The PDK used here is ASAP7 with modified .lib files: the timing, capacitance and power values were changed, while the .lef, .gds and wire RC files are unchanged. All results below are for the modified .lib, and differ from what the original PDK gives.

[src/rtl/qif_spike_monitor.sv]
// -----------------------------------------------------------------------------
// qif_spike_monitor
//
// Watches the QIF neuron spike level, turns each rising edge into a spike event,
// measures the inter-spike interval (ISI) in enabled clock cycles and queues the
// intervals in a small first-word-fall-through FIFO read through a valid/ready
// port. In parallel it counts spikes over a fixed window of enabled cycles and
// publishes the per-window rate.
//
// Ports
//   clk         system clock, rising edge
//   rst_n       asynchronous active-low reset
//   ena         enable; when low the timer, window, spike counter and edge
//               detector all hold
//   spike_in    spike level from the neuron (one or more cycles per spike)
//   isi_data    ISI at the FIFO head (don't-care while isi_valid is low)
//   isi_valid   FIFO not empty
//   isi_ready   consumer takes the head entry this cycle
//   rate_count  spikes in the last completed window, saturating at 255
//   rate_valid  one-cycle pulse when rate_count updates
//   overflow    sticky: an ISI was dropped because the FIFO was full
//   clr_ovf     synchronous clear of overflow (a simultaneous drop wins)
//
// Parameters
//   TS_W     ISI timer / FIFO data width, timer saturates at all-ones
//   DEPTH    FIFO entries, power of two, >= 2
//   WIN_LEN  rate window length in enabled cycles, >= 2
// -----------------------------------------------------------------------------
//  state  | meaning
//  -------+-------------------------------------------------------------
//  S_IDLE | no spike since reset; first edge only starts the ISI timer
//  S_RUN  | at least one spike seen; every edge pushes the running ISI
// -----------------------------------------------------------------------------
module qif_spike_monitor #(
   parameter int TS_W    = 16,
   parameter int DEPTH   = 4,
   parameter int WIN_LEN = 256
) (
   input  logic            clk,
   input  logic            rst_n,
   input  logic            ena,
   input  logic            spike_in,
   output logic [TS_W-1:0] isi_data,
   output logic            isi_valid,
   input  logic            isi_ready,
   output logic [7:0]      rate_count,
   output logic            rate_valid,
   output logic            overflow,
   input  logic            clr_ovf
);

   localparam int AW  = $clog2(DEPTH);
   localparam int WCW = (WIN_LEN > 1) ? $clog2(WIN_LEN) : 1;

   localparam logic [WCW-1:0]  WIN_LAST  = WCW'(WIN_LEN - 1);
   localparam logic [AW:0]     CNT_FULL  = (AW + 1)'(DEPTH);
   localparam logic [TS_W-1:0] TIMER_MAX = '1;

   typedef enum logic {
      S_IDLE = 1'b0,
      S_RUN  = 1'b1
   } state_t;

   state_t state_q;
   state_t state_d;

   logic            prev;
   logic            spk_edge;
   logic            push;
   logic            timer_run;
   logic [TS_W-1:0] timer;

   logic [TS_W-1:0] mem [DEPTH];
   logic [AW-1:0]   wr_ptr;
   logic [AW-1:0]   rd_ptr;
   logic [AW:0]     count;
   logic            fifo_full;
   logic            pop;
   logic            wr_en;
   logic            drop;

   logic [WCW-1:0]  win_cnt;
   logic [7:0]      spk_cnt;
   logic [8:0]      spk_sum;
   logic [7:0]      spk_sat;

   // ---------------------------------------------------------------- edge detect
   // prev only follows spike_in on enabled cycles, so a pulse that straddles a
   // disabled stretch is still seen as a single spike.
   always_ff @(posedge clk or negedge rst_n) begin
      if (!rst_n) begin
         prev <= 1'b0;
      end else if (ena) begin
         prev <= spike_in;
      end
   end

   assign spk_edge = ena & spike_in & ~prev;

   // ---------------------------------------------------------------- FSM
   always_ff @(posedge clk or negedge rst_n) begin
      if (!rst_n) begin
         state_q <= S_IDLE;
      end else begin
         state_q <= state_d;
      end
   end

   always_comb begin
      state_d = state_q;
      case (state_q)
         S_IDLE:  if (spk_edge) state_d = S_RUN;
         S_RUN:   state_d = S_RUN;
         default: state_d = S_IDLE;
      endcase
   end

   always_comb begin
      push      = 1'b0;
      timer_run = 1'b0;
      case (state_q)
         S_RUN: begin
            push      = spk_edge;
            timer_run = 1'b1;
         end
         default: begin
            push      = 1'b0;
            timer_run = 1'b0;
         end
      endcase
   end

   // ---------------------------------------------------------------- ISI timer
   // Reloaded with 1 on every edge so that the value seen at the next edge is
   // exactly the number of enabled cycles between the two edges.
   always_ff @(posedge clk or negedge rst_n) begin
      if (!rst_n) begin
         timer <= '0;
      end else if (spk_edge) begin
         timer <= TS_W'(1);
      end else if (ena && timer_run && (timer != TIMER_MAX)) begin
         timer <= timer + TS_W'(1);
      end
   end

   // ---------------------------------------------------------------- FIFO
   assign fifo_full = (count == CNT_FULL);
   assign isi_valid = (count != '0);
   assign isi_data  = mem[rd_ptr];
   assign pop       = isi_valid & isi_ready;
   // A pop in the same cycle frees the slot, so a full FIFO can still accept.
   assign wr_en     = push & (~fifo_full | pop);
   assign drop      = push & fifo_full & ~pop;

   always_ff @(posedge clk) begin
      if (wr_en) begin
         mem[wr_ptr] <= timer;
      end
   end

   always_ff @(posedge clk or negedge rst_n) begin
      if (!rst_n) begin
         wr_ptr <= '0;
         rd_ptr <= '0;
         count  <= '0;
      end else begin
         if (wr_en) begin
            wr_ptr <= wr_ptr + AW'(1);
         end
         if (pop) begin
            rd_ptr <= rd_ptr + AW'(1);
         end
         case ({wr_en, pop})
            2'b10:   count <= count + (AW + 1)'(1);
            2'b01:   count <= count - (AW + 1)'(1);
            default: count <= count;
         endcase
      end
   end

   // ---------------------------------------------------------------- overflow
   always_ff @(posedge clk or negedge rst_n) begin
      if (!rst_n) begin
         overflow <= 1'b0;
      end else if (drop) begin
         overflow <= 1'b1;
      end else if (clr_ovf) begin
         overflow <= 1'b0;
      end
   end

   // ---------------------------------------------------------------- rate window
   // The edge on the wrap cycle belongs to the window that is closing.
   assign spk_sum = {1'b0, spk_cnt} + 9'(spk_edge);
   assign spk_sat = spk_sum[8] ? 8'hFF : spk_sum[7:0];

   always_ff @(posedge clk or negedge rst_n) begin
      if (!rst_n) begin
         win_cnt    <= '0;
         spk_cnt    <= '0;
         rate_count <= '0;
         rate_valid <= 1'b0;
      end else begin
         rate_valid <= 1'b0;
         if (ena) begin
            if (win_cnt == WIN_LAST) begin
               rate_count <= spk_sat;
               rate_valid <= 1'b1;
               spk_cnt    <= '0;
               win_cnt    <= '0;
            end else begin
               spk_cnt    <= spk_sat;
               win_cnt    <= win_cnt + WCW'(1);
            end
         end
      end
   end

endmodule

[config.mk]
export PLATFORM = asap7
export DESIGN_NAME = qif_spike_monitor
export DESIGN_NICKNAME = d
export VERILOG_FILES = /design/src/rtl/qif_spike_monitor.sv
export SDC_FILE = /design/constraint.sdc
export NUM_CORES = 1
export LEC_CHECK = 0
export ABC_AREA = 1
export ABC_CLOCK_PERIOD_IN_PS = 154
export BC_NLDM_LIB_FILES = /design/modified/asap7sc7p5t_AO_RVT_FF_nldm_211120.lib /design/modified/asap7sc7p5t_INVBUF_RVT_FF_nldm_220122.lib /design/modified/asap7sc7p5t_OA_RVT_FF_nldm_211120.lib /design/modified/asap7sc7p5t_SIMPLE_RVT_FF_nldm_211120.lib /design/modified/asap7sc7p5t_SEQ_RVT_FF_nldm_220123.lib
export CAP_MARGIN = 20
export CORE_AREA = 2 2 15.2 15.4
export CORNER = BC
export DETAILED_ROUTE_END_ITERATION = 10
export DIE_AREA = 0 0 17.2 17.4
export DONT_BUFFER_PORTS = 1
export PLACE_DENSITY_LB_ADDON = 0.08
export SYNTH_ARGS = -nofsm -noshare
export SYNTH_HDL_FRONTEND = slang
export SYNTH_SLANG_ARGS = --single-unit
export TNS_END_PERCENT = 20
[constraint.sdc]
# times in ps, capacitances in fF
create_clock -name clk -period 154 [get_ports clk]
set_input_delay 7.7 -clock clk [delete_from_list [all_inputs] [get_ports clk]]
set_output_delay 7.7 -clock clk [all_outputs]
set_load 2 [all_outputs]
[asap7_excerpts/config.mk]
# Some lines of asap7/config.mk
# A value set with ?= is a default, which the design's own settings replace.
export DONT_USE_CELLS          = *x1p*_ASAP7* *xp*_ASAP7*
export DONT_USE_CELLS          += SDF* ICG*
export IO_PLACER_H             ?= M4
export IO_PLACER_V             ?= M5
export MIN_ROUTING_LAYER       ?= M2
export MIN_CLK_ROUTING_LAYER   ?= M4
export MAX_ROUTING_LAYER       ?= M7
[asap7_excerpts/tech.lef]
# Some lines of asap7/lef/asap7_tech_1x_201209.lef
LAYER M1
  TYPE ROUTING ;
  DIRECTION VERTICAL ;
  PITCH 0.036 ;
  WIDTH 0.018 ;
END M1
LAYER M2
  TYPE ROUTING ;
  DIRECTION HORIZONTAL ;
  WIDTH 0.018 ;
  PITCH 0.045 0.036 ;
END M2
LAYER M3
  TYPE ROUTING ;
  DIRECTION VERTICAL ;
  PITCH 0.036 ;
  WIDTH 0.018 ;
END M3
LAYER M4
  TYPE ROUTING ;
  DIRECTION HORIZONTAL ;
  PITCH 0.048 ;
  WIDTH 0.024 ;
END M4
LAYER M5
  TYPE ROUTING ;
  DIRECTION VERTICAL ;
  PITCH 0.048 ;
  WIDTH 0.024 ;
END M5
LAYER M6
  TYPE ROUTING ;
  DIRECTION HORIZONTAL ;
  PITCH 0.064 ;
  WIDTH 0.032 ;
END M6
LAYER M7
  TYPE ROUTING ;
  DIRECTION VERTICAL ;
  PITCH 0.064 ;
  WIDTH 0.032 ;
  TYPE ROUTING ;
  DIRECTION VERTICAL ;
END M7
# Some lines of asap7/lef/asap7sc7p5t_28_R_1x_220121a.lef
SITE asap7sc7p5t
  CLASS CORE ;
  SIZE 0.054 BY 0.270 ;
END asap7sc7p5t
[asap7_excerpts/setRC.tcl]
# Some lines of asap7/setRC.tcl
# Resistance in kohm and capacitance in fF, per um of wire. Final timing uses extracted values instead.
set_layer_rc -layer M2 -resistance 4.62311E-02 -capacitance 1.84542E-01
set_layer_rc -layer M3 -resistance 3.63251E-02 -capacitance 1.53955E-01
set_layer_rc -layer M4 -resistance 2.03083E-02 -capacitance 1.89434E-01
set_layer_rc -layer M5 -resistance 1.93005E-02 -capacitance 1.71593E-01
set_layer_rc -layer M6 -resistance 1.18619E-02 -capacitance 1.76146E-01
set_layer_rc -layer M7 -resistance 1.25311E-02 -capacitance 1.47030E-01
set_wire_rc -signal -resistance 3.23151E-02 -capacitance 1.73323E-01
set_wire_rc -clock -resistance 5.13971E-02 -capacitance 1.44549E-01
[asap7_excerpts/modified/cells.lib]
/* modified .lib: these are not the original PDK's values */
/* Excerpt of the modified library that the flow read. It holds, for a selection of cell families,
   the type with the most instances after synthesis of run 1. It also covers part of the worst setup
   path after layout of run 1. Delay tables are given for some arcs of that path, cut to the rows
   and columns near its slews and loads. Of an arc's conditions, only those that set its delay on
   the path are kept. Further tables are examples, with their first few index points only. Units and
   nominal conditions, the same in each file, are given once. Everything else is left out. */
/* /design/modified/asap7sc7p5t_AO_RVT_FF_nldm_211120.lib (modified) */
library (asap7sc7p5t_AO_RVT_FF_nldm_211120) {
  delay_model : table_lookup;
  capacitive_load_unit (1,ff);
  leakage_power_unit : "1pW";
  time_unit : "1ps";
  voltage_unit : "1V";
  nom_voltage : 0.77;
  lu_table_template (delay_template_7x7_x1) {
    variable_1 : input_net_transition;
    variable_2 : total_output_net_capacitance;
  }
  power_lut_template (power_template_7x7_x1) {
    variable_1 : input_transition_time;
    variable_2 : total_output_net_capacitance;
  }
  cell (AO21x1_ASAP7_75t_R) {
    area : 0.08748;
    leakage_power () {
      value : 57.4106;
    }
    pin (Y) {
      direction : output;
      function : "(A1 * A2) + (B)";
      timing () {
        related_pin : "B";
        timing_sense : positive_unate;
        timing_type : combinational;
        when : "(!A1 * A2)";
        cell_fall (delay_template_7x7_x1) {
          index_1 ("5, 10");
          index_2 ("0.72, 1.44");
          values ( \
            "8.69182, 9.95796", \
            "9.33841, 10.6055" \
          );
        }
      }
      internal_power () {
        related_pin : "B";
        when : "(!A1 * !A2)";
        rise_power (power_template_7x7_x1) {
          index_1 ("5, 10, 20");
          index_2 ("0.72, 1.44, 2.88");
          values ( \
            "0.10837, 0.113468, 0.117889", \
            "0.103166, 0.107361, 0.111938", \
            "0.10012, 0.103922, 0.108755" \
          );
        }
      }
    }
    pin (A1) {
      direction : input;
      capacitance : 0.483606;
      rise_capacitance : 0.483606;
      fall_capacitance : 0.477046;
    }
    pin (A2) {
      direction : input;
      capacitance : 0.494655;
      rise_capacitance : 0.494655;
      fall_capacitance : 0.494521;
    }
    pin (B) {
      direction : input;
      capacitance : 0.494881;
      rise_capacitance : 0.488918;
      fall_capacitance : 0.494881;
    }
  }
}
/* /design/modified/asap7sc7p5t_INVBUF_RVT_FF_nldm_220122.lib (modified) */
library (asap7sc7p5t_INVBUF_RVT_FF_nldm_211120) {
  lu_table_template (delay_template_7x7_x1) {
    variable_1 : input_net_transition;
    variable_2 : total_output_net_capacitance;
  }
  cell (BUFx2_ASAP7_75t_R) {
    area : 0.0729;
    leakage_power () {
      value : 41.7497;
    }
    pin (Y) {
      direction : output;
      function : "A";
    }
    pin (A) {
      direction : input;
      capacitance : 0.455863;
      rise_capacitance : 0.455863;
      fall_capacitance : 0.455598;
    }
  }
  cell (BUFx3_ASAP7_75t_R) {
    area : 0.08748;
    pin (Y) {
      direction : output;
      function : "A";
      timing () {
        related_pin : "A";
        timing_sense : positive_unate;
        timing_type : combinational;
        cell_fall (delay_template_7x7_x1) {
          index_1 ("5, 10, 20");
          index_2 ("2.88, 5.76, 11.52");
          values ( \
            "11.3043, 13.5317, 17.4658", \
            "12.6287, 14.8505, 18.7862", \
            "15.1547, 17.3807, 21.3269" \
          );
        }
      }
    }
    pin (A) {
      direction : input;
      capacitance : 0.547875;
      rise_capacitance : 0.547759;
      fall_capacitance : 0.547875;
    }
  }
  cell (INVx1_ASAP7_75t_R) {
    area : 0.04374;
    leakage_power () {
      value : 14.6773;
    }
    pin (Y) {
      direction : output;
      function : "!A";
      timing () {
        related_pin : "A";
        timing_sense : negative_unate;
        timing_type : combinational;
        cell_rise (delay_template_7x7_x1) {
          index_1 ("5, 10, 20");
          index_2 ("0.72, 1.44");
          values ( \
            "4.11845, 5.68443", \
            "5.29046, 7.01793", \
            "6.94907, 9.24368" \
          );
        }
      }
    }
    pin (A) {
      direction : input;
      capacitance : 0.635856;
      rise_capacitance : 0.635821;
      fall_capacitance : 0.635856;
    }
  }
}
/* /design/modified/asap7sc7p5t_OA_RVT_FF_nldm_211120.lib (modified) */
library (asap7sc7p5t_OA_RVT_FF_nldm_211120) {
  lu_table_template (delay_template_7x7_x1) {
    variable_1 : input_net_transition;
    variable_2 : total_output_net_capacitance;
  }
  cell (OA21x2_ASAP7_75t_R) {
    area : 0.10206;
    leakage_power () {
      value : 65.1162;
    }
    pin (Y) {
      direction : output;
      function : "(A1 * B) + (A2 * B)";
      timing () {
        related_pin : "A1";
        timing_sense : positive_unate;
        timing_type : combinational;
        cell_rise (delay_template_7x7_x1) {
          index_1 ("5, 10, 20");
          index_2 ("1.44, 2.88");
          values ( \
            "11.0461, 12.8333", \
            "12.0782, 13.8659", \
            "14.0571, 15.8264" \
          );
        }
      }
    }
    pin (A1) {
      direction : input;
      capacitance : 0.624541;
      rise_capacitance : 0.616221;
      fall_capacitance : 0.624541;
    }
    pin (A2) {
      direction : input;
      capacitance : 0.654975;
      rise_capacitance : 0.654975;
      fall_capacitance : 0.654905;
    }
    pin (B) {
      direction : input;
      capacitance : 0.642684;
      rise_capacitance : 0.642684;
      fall_capacitance : 0.635545;
    }
  }
}
/* /design/modified/asap7sc7p5t_SIMPLE_RVT_FF_nldm_211120.lib (modified) */
library (asap7sc7p5t_SIMPLE_RVT_FF_nldm_250407) {
  lu_table_template (delay_template_7x7) {
    variable_1 : input_net_transition;
    variable_2 : total_output_net_capacitance;
  }
  power_lut_template (power_template_7x7) {
    variable_1 : input_transition_time;
    variable_2 : total_output_net_capacitance;
  }
  cell (AND2x2_ASAP7_75t_R) {
    area : 0.08748;
    cell_leakage_power : 43.867;
    leakage_power () {
      value : 43.867;
    }
    pin (Y) {
      direction : output;
      function : "(A * B)";
      timing () {
        related_pin : "A";
        timing_sense : positive_unate;
        timing_type : combinational;
        cell_rise (delay_template_7x7) {
          index_1 ("5, 10, 20");
          index_2 ("1.44, 2.88");
          values ( \
            "9.67547, 11.3322", \
            "10.3213, 11.9764", \
            "11.4738, 13.1378" \
          );
        }
      }
    }
    pin (A) {
      direction : input;
      capacitance : 0.486353;
      rise_capacitance : 0.486353;
      fall_capacitance : 0.476643;
    }
    pin (B) {
      direction : input;
      capacitance : 0.496229;
      rise_capacitance : 0.49548;
      fall_capacitance : 0.496229;
    }
  }
  cell (NAND2x1_ASAP7_75t_R) {
    area : 0.08748;
    cell_leakage_power : 51.8462;
    leakage_power () {
      value : 51.8462;
    }
    pin (Y) {
      direction : output;
      function : "(!A) + (!B)";
      timing () {
        related_pin : "A";
        timing_sense : negative_unate;
        timing_type : combinational;
        cell_rise (delay_template_7x7) {
          index_1 ("5, 10, 20");
          index_2 ("0.72, 1.44, 2.88, 5.76");
          values ( \
            "6.04885, 7.61062, 10.6465, 16.6102", \
            "7.3273, 8.8984, 11.9549, 17.9406", \
            "9.58955, 11.4589, 14.6359, 20.6325" \
          );
        }
      }
      internal_power () {
        related_pin : "B";
        rise_power (power_template_7x7) {
          index_1 ("5, 10, 20");
          index_2 ("0.72, 1.44");
          values ( \
            "0.31856, 0.348289", \
            "0.290546, 0.316339", \
            "0.280642, 0.296072" \
          );
        }
      }
    }
    pin (A) {
      direction : input;
      capacitance : 0.809235;
      rise_capacitance : 0.809235;
      fall_capacitance : 0.783983;
    }
    pin (B) {
      direction : input;
      capacitance : 0.810412;
      rise_capacitance : 0.809205;
      fall_capacitance : 0.810412;
    }
  }
  cell (NOR2x1_ASAP7_75t_R) {
    area : 0.08748;
    cell_leakage_power : 26.1476;
    leakage_power () {
      value : 26.1476;
    }
    pin (Y) {
      direction : output;
      function : "(!A * !B)";
      timing () {
        related_pin : "A";
        timing_sense : negative_unate;
        timing_type : combinational;
        cell_rise (delay_template_7x7) {
          index_1 ("5, 10, 20");
          index_2 ("0.72, 1.44, 2.88");
          values ( \
            "4.87375, 6.23068, 8.88466", \
            "5.74918, 7.14942, 9.81667", \
            "6.87701, 8.54648, 11.5102" \
          );
        }
      }
    }
    pin (A) {
      direction : input;
      capacitance : 1.03497;
      rise_capacitance : 1.00011;
      fall_capacitance : 1.03497;
    }
    pin (B) {
      direction : input;
      capacitance : 1.04898;
      rise_capacitance : 1.04898;
      fall_capacitance : 1.04712;
    }
  }
  cell (TIEHIx1_ASAP7_75t_R) {
    area : 0.04374;
    cell_leakage_power : 0.544853;
    leakage_power () {
      value : 0.544853;
    }
    pin (H) {
      direction : output;
      function : "1";
    }
  }
  cell (XOR2x2_ASAP7_75t_R) {
    area : 0.16038;
    cell_leakage_power : 94.632;
    leakage_power () {
      value : 94.632;
    }
    pin (Y) {
      direction : output;
      function : "(A * !B) + (!A * B)";
      timing () {
        related_pin : "A";
        timing_sense : non_unate;
        timing_type : combinational;
        cell_rise (delay_template_7x7) {
          index_1 ("5, 10, 20");
          index_2 ("1.44, 2.88, 5.76");
          values ( \
            "20.6544, 22.966, 26.901", \
            "21.9664, 24.2817, 28.2159", \
            "24.2481, 26.5654, 30.502" \
          );
        }
      }
    }
    pin (A) {
      direction : input;
      capacitance : 0.975909;
      rise_capacitance : 0.900345;
      fall_capacitance : 0.975909;
    }
    pin (B) {
      direction : input;
      capacitance : 1.06011;
      rise_capacitance : 1.06011;
      fall_capacitance : 1.0537;
    }
  }
}
/* /design/modified/asap7sc7p5t_SEQ_RVT_FF_nldm_220123.lib (modified) */
library (asap7sc7p5t_SEQ_RVT_FF_nldm_220123) {
  lu_table_template (delay_template_7x7) {
    variable_1 : input_net_transition;
    variable_2 : total_output_net_capacitance;
  }
  power_lut_template (passive_power_template_7x1) {
    variable_1 : input_transition_time;
  }
  cell (DFFASRHQNx1_ASAP7_75t_R) {
    area : 0.37908;
    pin (QN) {
      direction : output;
      function : "IQN";
      timing () {
        related_pin : "CLK";
        timing_sense : non_unate;
        timing_type : rising_edge;
        cell_fall (delay_template_7x7) {
          index_1 ("5, 10, 20");
          index_2 ("0.72, 1.44");
          values ( \
            "37.9833, 42.0583", \
            "39.5768, 43.657", \
            "42.4911, 46.5649" \
          );
        }
      }
    }
    pin (CLK) {
      direction : input;
      capacitance : 0.523278;
      rise_capacitance : 0.523278;
      fall_capacitance : 0.523076;
    }
    pin (D) {
      direction : input;
      capacitance : 0.648366;
      rise_capacitance : 0.648366;
      fall_capacitance : 0.645331;
    }
    pin (RESETN) {
      direction : input;
      capacitance : 0.835025;
      rise_capacitance : 0.835025;
      fall_capacitance : 0.832315;
    }
    pin (SETN) {
      direction : input;
      capacitance : 1.21104;
      rise_capacitance : 1.20859;
      fall_capacitance : 1.21104;
    }
    ff (IQN,IQNN) {
      clear : "!SETN";
      clocked_on : "CLK";
      next_state : "!D";
      preset : "!RESETN";
    }
  }
  cell (DFFHQNx1_ASAP7_75t_R) {
    area : 0.2916;
    leakage_power () {
      value : 72.335;
    }
    pin (QN) {
      direction : output;
      function : "IQN";
    }
    pin (CLK) {
      direction : input;
      capacitance : 0.54289;
      rise_capacitance : 0.538147;
      fall_capacitance : 0.54289;
      internal_power () {
        when : "(!D * !QN)";
        fall_power (passive_power_template_7x1) {
          index_1 ("5, 10, 20");
          values ( \
            "0.956219, 0.9485, 0.941631" \
          );
        }
      }
    }
    pin (D) {
      direction : input;
      capacitance : 0.646204;
      rise_capacitance : 0.646204;
      fall_capacitance : 0.644026;
    }
    ff (IQN,IQNN) {
      clocked_on : "CLK";
      next_state : "!D";
    }
  }
}
The following results are with the modified .lib, not the original.
# Word level (Yosys, flattened, before mapping)
# Memory sizes are Yosys's and may differ from the RTL's.
# Cells that the tools add are included.
[totals]
ff_bits = 51
romBits = 0
wordCells = 58
output_inout_bits = 27
memories = 1
latchBits = 0
inputBits = 6
mem_bits_rw = 64
[mem_list]
columns = ["memory", "depth", "word_bits", "rd", "rd_ports_with_merged_regs", "wr", "line", "rtl"]
rows = [
  ["mem", 4, 16, 1, 0, 1, "73", "logic [TS_W-1:0] mem [DEPTH];"],
]
[op_classes]
n_addsub = 7
shifts = 0
eq_ne = 5
n_mux = 16
n_mul = 0
bitwise_logic = 11
order_cmp = 0
reduce_logical = 7
n_div = 0
[op_table]
columns = ["op", "count"]
rows = [
  ["$mux W16", 2],
  ["$mux W8", 3],
  ["$add A16 B1 Y16 const B", 1],
  ["$ne A16 B16 Y1 const B", 1],
  ["$add A8 B1 Y9", 1],
  ["$mux W1", 9],
  ["$add A8 B1 Y8 const B", 1],
  ["$eq A8 B8 Y1 const B", 1],
  ["$and A1 B1 Y1", 6],
  ["$pmux W3 S2", 1],
  ["$reduce_bool A2 Y1", 3],
  ["$add A2 B1 Y2 const B", 2],
  ["$not A1 Y1", 4],
  ["$add A3 B1 Y3 const B", 1],
  ["$eq A3 B3 Y1 const B", 1],
  ["$reduce_bool A3 Y1", 1],
  ["$sub A3 B1 Y3 const B", 1],
  ["$eq A2 B1 Y1 const B", 1],
  ["$eq A2 B2 Y1 const B", 1],
  ["$logic_and A1 B1 Y1", 2],
  ["$pmux W1 S2", 1],
  ["$reduce_and A2 Y1", 1],
  ["$or A1 B1 Y1", 1],
]

# Longest topological paths before layout
# Gate-level depths: netlist of run 1.
[logic_depth]
word_depth = 6
depth_mapped = 9
mapped_depth_nobuf = 8

# Worst setup path before layout of run 1
# OpenSTA, ideal clock, no wires.
[synth_timing]
kind = "reg-to-reg"
startpoint = "register prev"
endpoint = "memory mem[1][8]"
stages_incl_launch_ff = 9
setup_ps = 15.5
slack_ps = 7.5
arrival_ps = 131.0
n_path_buf = 1
cell_sequence = "DFFASRHQNx1 INVx1 NOR2x2 NAND2x2 AOI21x1 NAND2x1 BUFx3 NAND2x1 OA21x2"
[synth_between]
elab_chain_cells = 6
[synth_rtl]
columns = ["element", "line", "rtl"]
rows = [
  ["start: declaration", "67", "logic prev;"],
  ["start signal: assignment", "94", "prev <= spike_in;"],
  ["$not A1 Y1", "98", "assign spk_edge = ena & spike_in & ~prev;"],
  ["$and A1 B1 Y1", "98", ""],
  ["$mux W1", "121", "case (state_q)"],
  ["$and A1 B1 Y1", "152", "assign wr_en = push & (~fifo_full | pop);"],
  ["$mux W1", "156", "if (wr_en) begin"],
  ["$mux W1 (implied by the code)", "157", "mem[wr_ptr] <= timer;"],
  ["end: declaration", "73", ""],
]
# Every way passes these cells.

# Final worst setup path of run 1
[layout_timing]
startpoint = "register rd_ptr[1]"
endpoint = "output port isi_data[12]"
[layout_between]
elab_chain_cells = 1
[layout_rtl]
columns = ["element", "line", "rtl"]
rows = [
  ["start: declaration", "75", "logic [AW-1:0] rd_ptr;"],
  ["start signal: assignment", "171", "rd_ptr <= rd_ptr + AW'(1);"],
  ["$mem_v2 Z4 W16", "--", ""],
  ["end: declaration", "43", "output logic [TS_W-1:0] isi_data,"],
]
# Every way passes these cells.

# The excerpt's cells in the synthesized netlist of run 1
[synth_cells_by_type]
columns = ["cell", "count", "total_area_um2"]
rows = [
  ["NAND2x1", 114, 9.973],
  ["AO21x1", 89, 7.786],
  ["INVx1", 71, 3.106],
  ["DFFHQNx1", 64, 18.662],
  ["OA21x2", 57, 5.817],
  ["DFFASRHQNx1", 51, 19.333],
  ["NOR2x1", 41, 3.587],
  ["BUFx2", 18, 1.312],
  ["AND2x2", 15, 1.312],
  ["BUFx3", 14, 1.225],
  ["XOR2x2", 8, 1.283],
  ["TIEHIx1", 1, 0.044],
  ["types not in the excerpt (16)", 96, 12.160],
  ["all cells", 639, 85.599],
]

# Worst setup path after layout of run 1, arc by arc
# Loads are pin plus wire capacitance. Wire resistance can move a delay away from a plain table lookup.
[layout_path_start]
kind = "reg-to-output"
launch_clock_arrival_ps = 46.0
[layout_path_arcs]
columns = ["cell", "pins", "edge_in_out", "wire_delay_in_ps", "input_transition_ps", "fanout", "output_load_fF", "cell_delay_ps", "out_arrival_ps"]
rows = [
  ["DFFASRHQNx1", "CLK to QN", "rise to fall", 0.0, 8.7, 1, 0.62, 38.6, 84.6],
  ["BUFx3", "A to Y", "fall to fall", 0.1, 14.0, 4, 4.65, 14.9, 99.5],
  ["BUFx3", "A to Y", "fall to fall", 0.2, 9.6, 12, 8.86, 15.6, 115.3],
  ["AO21x1", "A2 to Y", "fall to fall", 3.0, 18.6, 1, 0.60, 9.7, 128.0],
  ["AO21x1", "B to Y", "fall to fall", 0.0, 3.9, 1, 0.91, 8.9, 136.9],
  ["NAND2x1", "A to Y", "fall to rise", 0.1, 4.8, 1, 2.27, 9.2, 146.1],
]
[layout_capture]
arrival_ps = 146.4
required_ps = 146.3
slack_ps = -0.1

The following results are with the modified .lib, not the original.
==> flow_summary.json, run 1 <==
{
  "outcome": "finished, violations left",
  "failed_checks": "negative setup slack",
  "via_per_inst": 6.59,
  "synthCells": 639,
  "ys_ff_latch": 115,
  "p_leak_nw": 31.5,
  "ir_drop_uv": 13300,
  "root_buffer": "BUFx4",
  "seq_power_share_pct": 42.3,
  "clkTransAtPathRegs_ps": 9,
  "syn_to_final_growth_pct": 17.4,
  "syn_avg_cell_area_sq_um": 0.134,
  "switching_share_pct": 29.9,
  "skew_ps": 3.65,
  "start_kind": "flip-flop",
  "via_count": 5654,
  "hold_class": "input pin to asynchronous set/reset pin",
  "wl_m2_microns": 681,
  "p_clk_share_pct": 21.0,
  "timing.rr.start": "win_cnt[1]",
  "h-tree-depth": 4,
  "synthArstFlopShare_pct": 44.3,
  "yosys.area_share.simple_pct": 20.7,
  "dr_wl_m4_microns": 112,
  "yosysMostFrequentCell": "NAND2x1",
  "crit_path_max_incr_delay_ps": 39,
  "io_pins": 33,
  "nFillCells": 935,
  "synth_comb_area_leader": "compound AO/OA/AOI/OAI gates",
  "fin_total_pwr_w": 0.00597,
  "netlist_top_cells_area": "DFFASRHQNx1, DFFHQNx1, NAND2x1",
  "first_global_vias": 5323,
  "post-route-util_pct": 57.9,
  "cp_num_buf_inv": 2,
  "coreArea_sq_um": 174,
  "yosys-top-cells-count": "NAND2x1, AO21x1, INVx1",
  "nets": 753,
  "finalWorstSetupSlack_ps": -0.122,
  "regToRegSetupSlack_ps": 5,
  "crit_path_top_delay_cell": "DFFASRHQNx1",
  "dp_slack_ps": 6.72,
  "synthXorXnorAreaFrac_pct": 1.69,
  "track_usage_pct": 6.70,
  "cp_max_fo": 12,
  "synth.distinct_cells": 28,
  "route.m3.wl_microns": 797,
  "hpwl_microns": 1120,
  "finalHoldViolations": 0,
  "max_freq_ghz": 6.49,
  "yosysSeqAreaShare_pct": 44.4,
  "rows": 49,
  "yosysWarnings": 1,
  "drv_cap": 0,
  "drcViolationCount": 0,
  "worstSetupEndpointType": "output pin",
  "critical_path_class": "flip-flop to output pin",
  "slew_headroom_pct": 50.8,
  "firstDrtPassIters": 4,
  "cp.required_ps": 146,
  "drtIter0Drc": 61,
  "synthAdderAreaFrac_pct": 0,
  "synth_compound_area_share_pct": 26.3,
  "diodes": 0,
  "power-per-cell-area_nw_per_um2": 59400,
  "ys.flop_type": "DFFHQNx1",
  "gp_congestion": 0.537,
  "drt-total-wl_microns": 1630,
  "hold_ws_ps": 0.823,
  "start_util_pct": 49.3,
  "port_buffers": 0,
  "grt_overflow_total": 0,
  "combPwrFrac_pct": 36.7,
  "rsz0062_at_grt": "yes",
  "fp.dieH_microns": 17.4,
  "grt_max_degree": 49,
  "numCtsBuffers": 17,
  "r2r_end": "rate_count[1]",
  "report.final.slew_viol_count": 0,
  "wl_per_cell_microns": 1.90,
  "ant_nets": 0,
  "finalCritPeriodShare_pct": 100,
  "drive_above_1_share_pct": 26.3,
  "worst_r2r_path_depth": 8,
  "cp.arrival_ps": 146,
  "yosysTopAreaCellShare_pct": 22.6,
  "die_x_microns": 17.2,
  "syn_area_sq_um": 85.6,
  "synth_area_leader_cell": "DFFASRHQNx1",
  "path_delay_family": "flip-flops",
  "worst_pin_slew_ps": 157,
  "clk_latency_ps": 46,
  "period_needed_ps": 154,
  "grt_pass1_wl_microns": 2620,
  "power.switching_w": 0.00179,
  "cts_tree": "done",
  "clk_path_buf_depth": 2,
  "clock_sinks": 115,
  "dieArea_sq_um": 299,
  "crit_chain": "BUFx3, BUFx3, AO21x1, AO21x1, NAND2x1",
  "power.internal_w": 0.00419,
  "setup_viol": 3
}
-- power groups by stage --
stage               combinational, W  sequential [W]  clock, W
CTS                          0.00212         0.00253   0.00126
finish                       0.00219         0.00253   0.00125
global placement             0.00201         0.00256         0
floorplan                    0.00182         0.00253         0
global route                 0.00231         0.00255   0.00130
detailed placement           0.00203         0.00256         0
-- per-stage QoR --
stage | area, sq um | cells | setup TNS, ps
finish | 101 | 858 | -0.222
global route | 101 | 858 | -93.4
CTS | 99.5 | 850 | -24.1
detailed placement | 91.5 | 792 | 0
global placement | 91.5 | 792 | 0
floorplan | 87.8 | 689 | 0
-- worst register-to-register path: stages, from the launching register on --
cell and delay, ps:
DFFASRHQNx1 50, INVx1 8, AND3x1 16, AND3x1 14, BUFx3 17, AOI21x1 5, BUFx2 11, AOI21x1 4
BUFx2 10
-- registers in the layout (all words and copies together), names as in the netlist --
| register | cells |
|---|---|
| mem | 64 |
| timer | 16 |
| rate_count | 8 |
| spk_cnt | 8 |
| win_cnt | 8 |
| count | 3 |
| rd_ptr | 2 |
| wr_ptr | 2 |
| overflow | 1 |
| prev | 1 |
| rate_valid | 1 |
| state_q | 1 |
-- what timing repair did --
action	CTS	global route
hold buffers	26	1
endpoints found under the hold margin	129	1
resized for setup	11	10
gates cloned	0	4
setup buffers	0	3
endpoints found under the setup margin	16	20
pin swaps	2	5
-- layout by cell type (no fill, tap or decap), types with 6 or more instances in the layout --
master,count
AND2x2,15
AND3x1,10
AO21x1,89
AOI211x1,6
AOI21x1,39
BUFx10,16
BUFx2,28
BUFx3,34
BUFx6f,9
DFFASRHQNx1,51
DFFHQNx1,64
INVx1,69
INVx5,6
NAND2x1,108
NAND2x2,9
NOR2x1,41
OA21x2,57
OAI21x1,17
TIEHIx1,51
XOR2x2,8
-- kinds of logic after synthesis --
family          count (synthesis)
compound gates                216
flops                         115
other cells                     1
xor+xnor                        9
buf+inv                       105
simple gates                  193
-- metal layers --
layer | vias to the layer above | share of wire [%] | GRT usage, %
M7 | - | 0 | 0
M6 | 0 | 0 | 0
M1 | 2238 | - | -
M3 | 226 | 49 | 13.5
M4 | 38 | 6.9 | 1.92
M2 | 3152 | 42 | 15.3
M5 | 0 | 2.2 | 1.79
-- worst max path at each step --
stage / startpoint / end / slack (ps) / cells after the start
finish: rd_ptr[1] / isi_data[12] / -0.1 / 5
global route: rd_ptr[1] / isi_data[4] / -7 / 5
CTS: rd_ptr[1] / isi_data[10] / -3 / 4
detailed placement: prev / mem[1][1] / 7 / 8
global placement: prev / mem[1][4] / 8 / 8
floorplan: prev / mem[1][8] / 8 / 8
-- final cells by class --
class	count	area, sq um	area share, %
inverter	71	3.15	3.13
clock inverter	12	1.31	1.31
clock buffer	20	4.27	4.25
multi-input combinational	418	42.0	41.8
tie	51	2.23	2.22
tap	98	2.86	2.84
timing repair buffer	73	6.69	6.66
sequential	115	38.0	37.8
Power figures use the tool's default switching activity.
==> run 2: changes to the inputs <==
- ABC_CLOCK_PERIOD_IN_PS: 154 -> 150
- clock period: 154 -> 150 ps (I/O delays scaled with it)
The following results are with the modified .lib, not the original.
==> run 2 against run 1 <==
  * The flow still finishes with violations (negative setup slack)
  * Clock skew fell by 0.64 ps
  * Total power grew 3.5%
  * Flip-flop and latch count is the same
  * Register-to-register slack better by 2 ps
  * Die area stayed put
  * Via count down 0.32%
  * Non-clock buffer count up 4
  * Utilization grew 0.35 points
  * Combinational power up 7%
  * Routed wire length down 2.0%
  * Final area is 0.61% higher
  * Clock-buffer cell count rose by 2
==> flow_summary.json, run 2 (synthesis results as in run 1) <==
{
  "outcome": "finished, violations left",
  "failed_checks": "negative setup slack",
  "critical_path_class": "flip-flop to output pin",
  "clock_sinks": 115,
  "diodes": 0,
  "cp.arrival_ps": 146,
  "track_usage_pct": 6.74,
  "worst_r2r_path_depth": 7,
  "top_regs": "mem: 64 flops, timer: 16 flops",
  "syn_to_final_growth_pct": 18.1,
  "cp.required_ps": 143,
  "numCtsBuffers": 17,
  "die_x_microns": 17.2,
  "cp_max_fo": 17,
  "max_freq_ghz": 6.53,
  "layout_commonest_cell": "NAND2x1",
  "hold_class": "input pin to asynchronous set/reset pin",
  "power-per-cell-area_nw_per_um2": 61200,
  "first_global_vias": 5293,
  "io_pins": 33,
  "mostFrequentLayoutCells": "NAND2x1, AO21x1, INVx1",
  "grt_overflow_total": 0,
  "slew_headroom_pct": 63.6,
  "r2r_end": "timer[11]",
  "clk_latency_ps": 45,
  "drcViolationCount": 0,
  "drv_cap": 0,
  "wl_per_cell_microns": 1.85,
  "finalWorstSetupSlack_ps": -3.04,
  "hpwl_microns": 1080,
  "largest_reg_flops": 64,
  "report.final.slew_viol_count": 0,
  "finalHoldViolations": 0,
  "drt-total-wl_microns": 1590,
  "fin_total_pwr_w": 0.00618,
  "ant_nets": 0,
  "clkTransAtPathRegs_ps": 8,
  "ir_drop_uv": 15300,
  "port_buffers": 0,
  "via_per_inst": 6.54,
  "skew_ps": 3.00,
  "nets": 757,
  "period_needed_ps": 153,
  "gp_congestion": 0.539,
  "post-route-util_pct": 58.3,
  "top_usage_layer": "M2",
  "drtIter0Drc": 64,
  "gr-usage-m4_pct": 1.75,
  "dp_slack_ps": 9.41,
  "drive_above_1_share_pct": 27.9,
  "coreArea_sq_um": 174,
  "max_flop_register": "mem",
  "endpoint": "isi_data[14]",
  "h-tree-depth": 4,
  "grt.m3_usage_pct": 13.9,
  "start_util_pct": 49.3,
  "via_count": 5636,
  "finalCritPeriodShare_pct": 102,
  "firstDrtPassIters": 4,
  "clk_path_buf_depth": 2,
  "use_m2_pct": 15.2,
  "grt_pass1_wl_microns": 2640,
  "worst_pin_slew_ps": 116,
  "timing.rr.start": "timer[0]",
  "crit_start": "rd_ptr[1]",
  "placed_cell_area_sq_um": 91.9,
  "fp.dieH_microns": 17.4,
  "grt_max_degree": 38,
  "worstSetupEndpointType": "output pin",
  "rows": 49,
  "start_kind": "flip-flop",
  "setup_viol": 16,
  "final_cell_area_sq_um": 101,
  "regToRegSetupSlack_ps": 8,
  "cts_tree": "done",
  "rsz0062_at_grt": "yes",
  "root_buffer": "BUFx4",
  "dieArea_sq_um": 299,
  "p_leak_nw": 32.1
}
==> run 2: changes by cell type in the layout (fill, tap and decap cells not counted), sizes merged <==
cell,previous run,this run
BUF,93,99
CKINVDC,1,0
INV,82,81
==> run 2: what timing repair did <==
item,4_1_cts,5_1_grt
setup buffers,1,1
endpoints found under the setup margin,16,17
gates resized for setup,30,5
pin swaps,4,5
gates cloned,4,0
endpoints found under the hold margin,145,0
hold buffers,28,0
==> run 2: worst min path at each step <==
| stage | from | end | slack [ps] |
|---|---|---|---|
| floorplan | rst_n | count[0] | -10 |
| global placement | rst_n | rate_count[2] | -2 |
| detailed placement | rst_n | timer[15] | -2 |
| CTS | clr_ovf | overflow | 3 |
| global route | clr_ovf | overflow | 4 |
| finish | rst_n | timer[7] | 4 |
==> run 2: layout make-up <==
cell class                 instances  area, sq um
clock buffer                      22         4.53
inverter                          71         3.16
sequential                       115         38.0
multi-input combinational        418         42.5
timing repair buffer              77         7.01
clock inverter                    10        0.802
fill                             947         72.5
tie                               51         2.23
tap                               98         2.86
==> run 2: stage by stage <==
stage	cells	hold slack [ps]	TNS (ps)
2_1_floorplan	689	-10.1	0
3_3_place_gp	796	-2.42	0
3_5_place_dp	796	-2.37	0
4_1_cts	861	3.44	-45.7
5_1_grt	862	4.34	-113
6_report	862	3.98	-26.6
==> run 2: critical path: stages (launching register included) <==
cell         delay [ps]
DFFASRHQNx1          38
BUFx3                15
BUFx10               16
AO21x1                9
AO21x1               10
NAND2x2               8
==> run 2: report_power, final <==
group / total (W) / switching, W / leakage (nW) / internal [W]
sequential: 0.00259 / 0.000238 / 7.13 / 0.00235
combinational: 0.00234 / 0.00109 / 22.6 / 0.00125
clock: 0.00126 / 0.000503 / 2.34 / 0.000754
==> run 2: layer usage <==
metal  up-vias  part of all wire [%]  wire (microns)
M1        2246                     -               -
M2        3127                    41             656
M3         218                    50             803
M4          45                   6.1              98
M5           0                   2.3              36
M6           0                     0               0
M7           -                     0               0
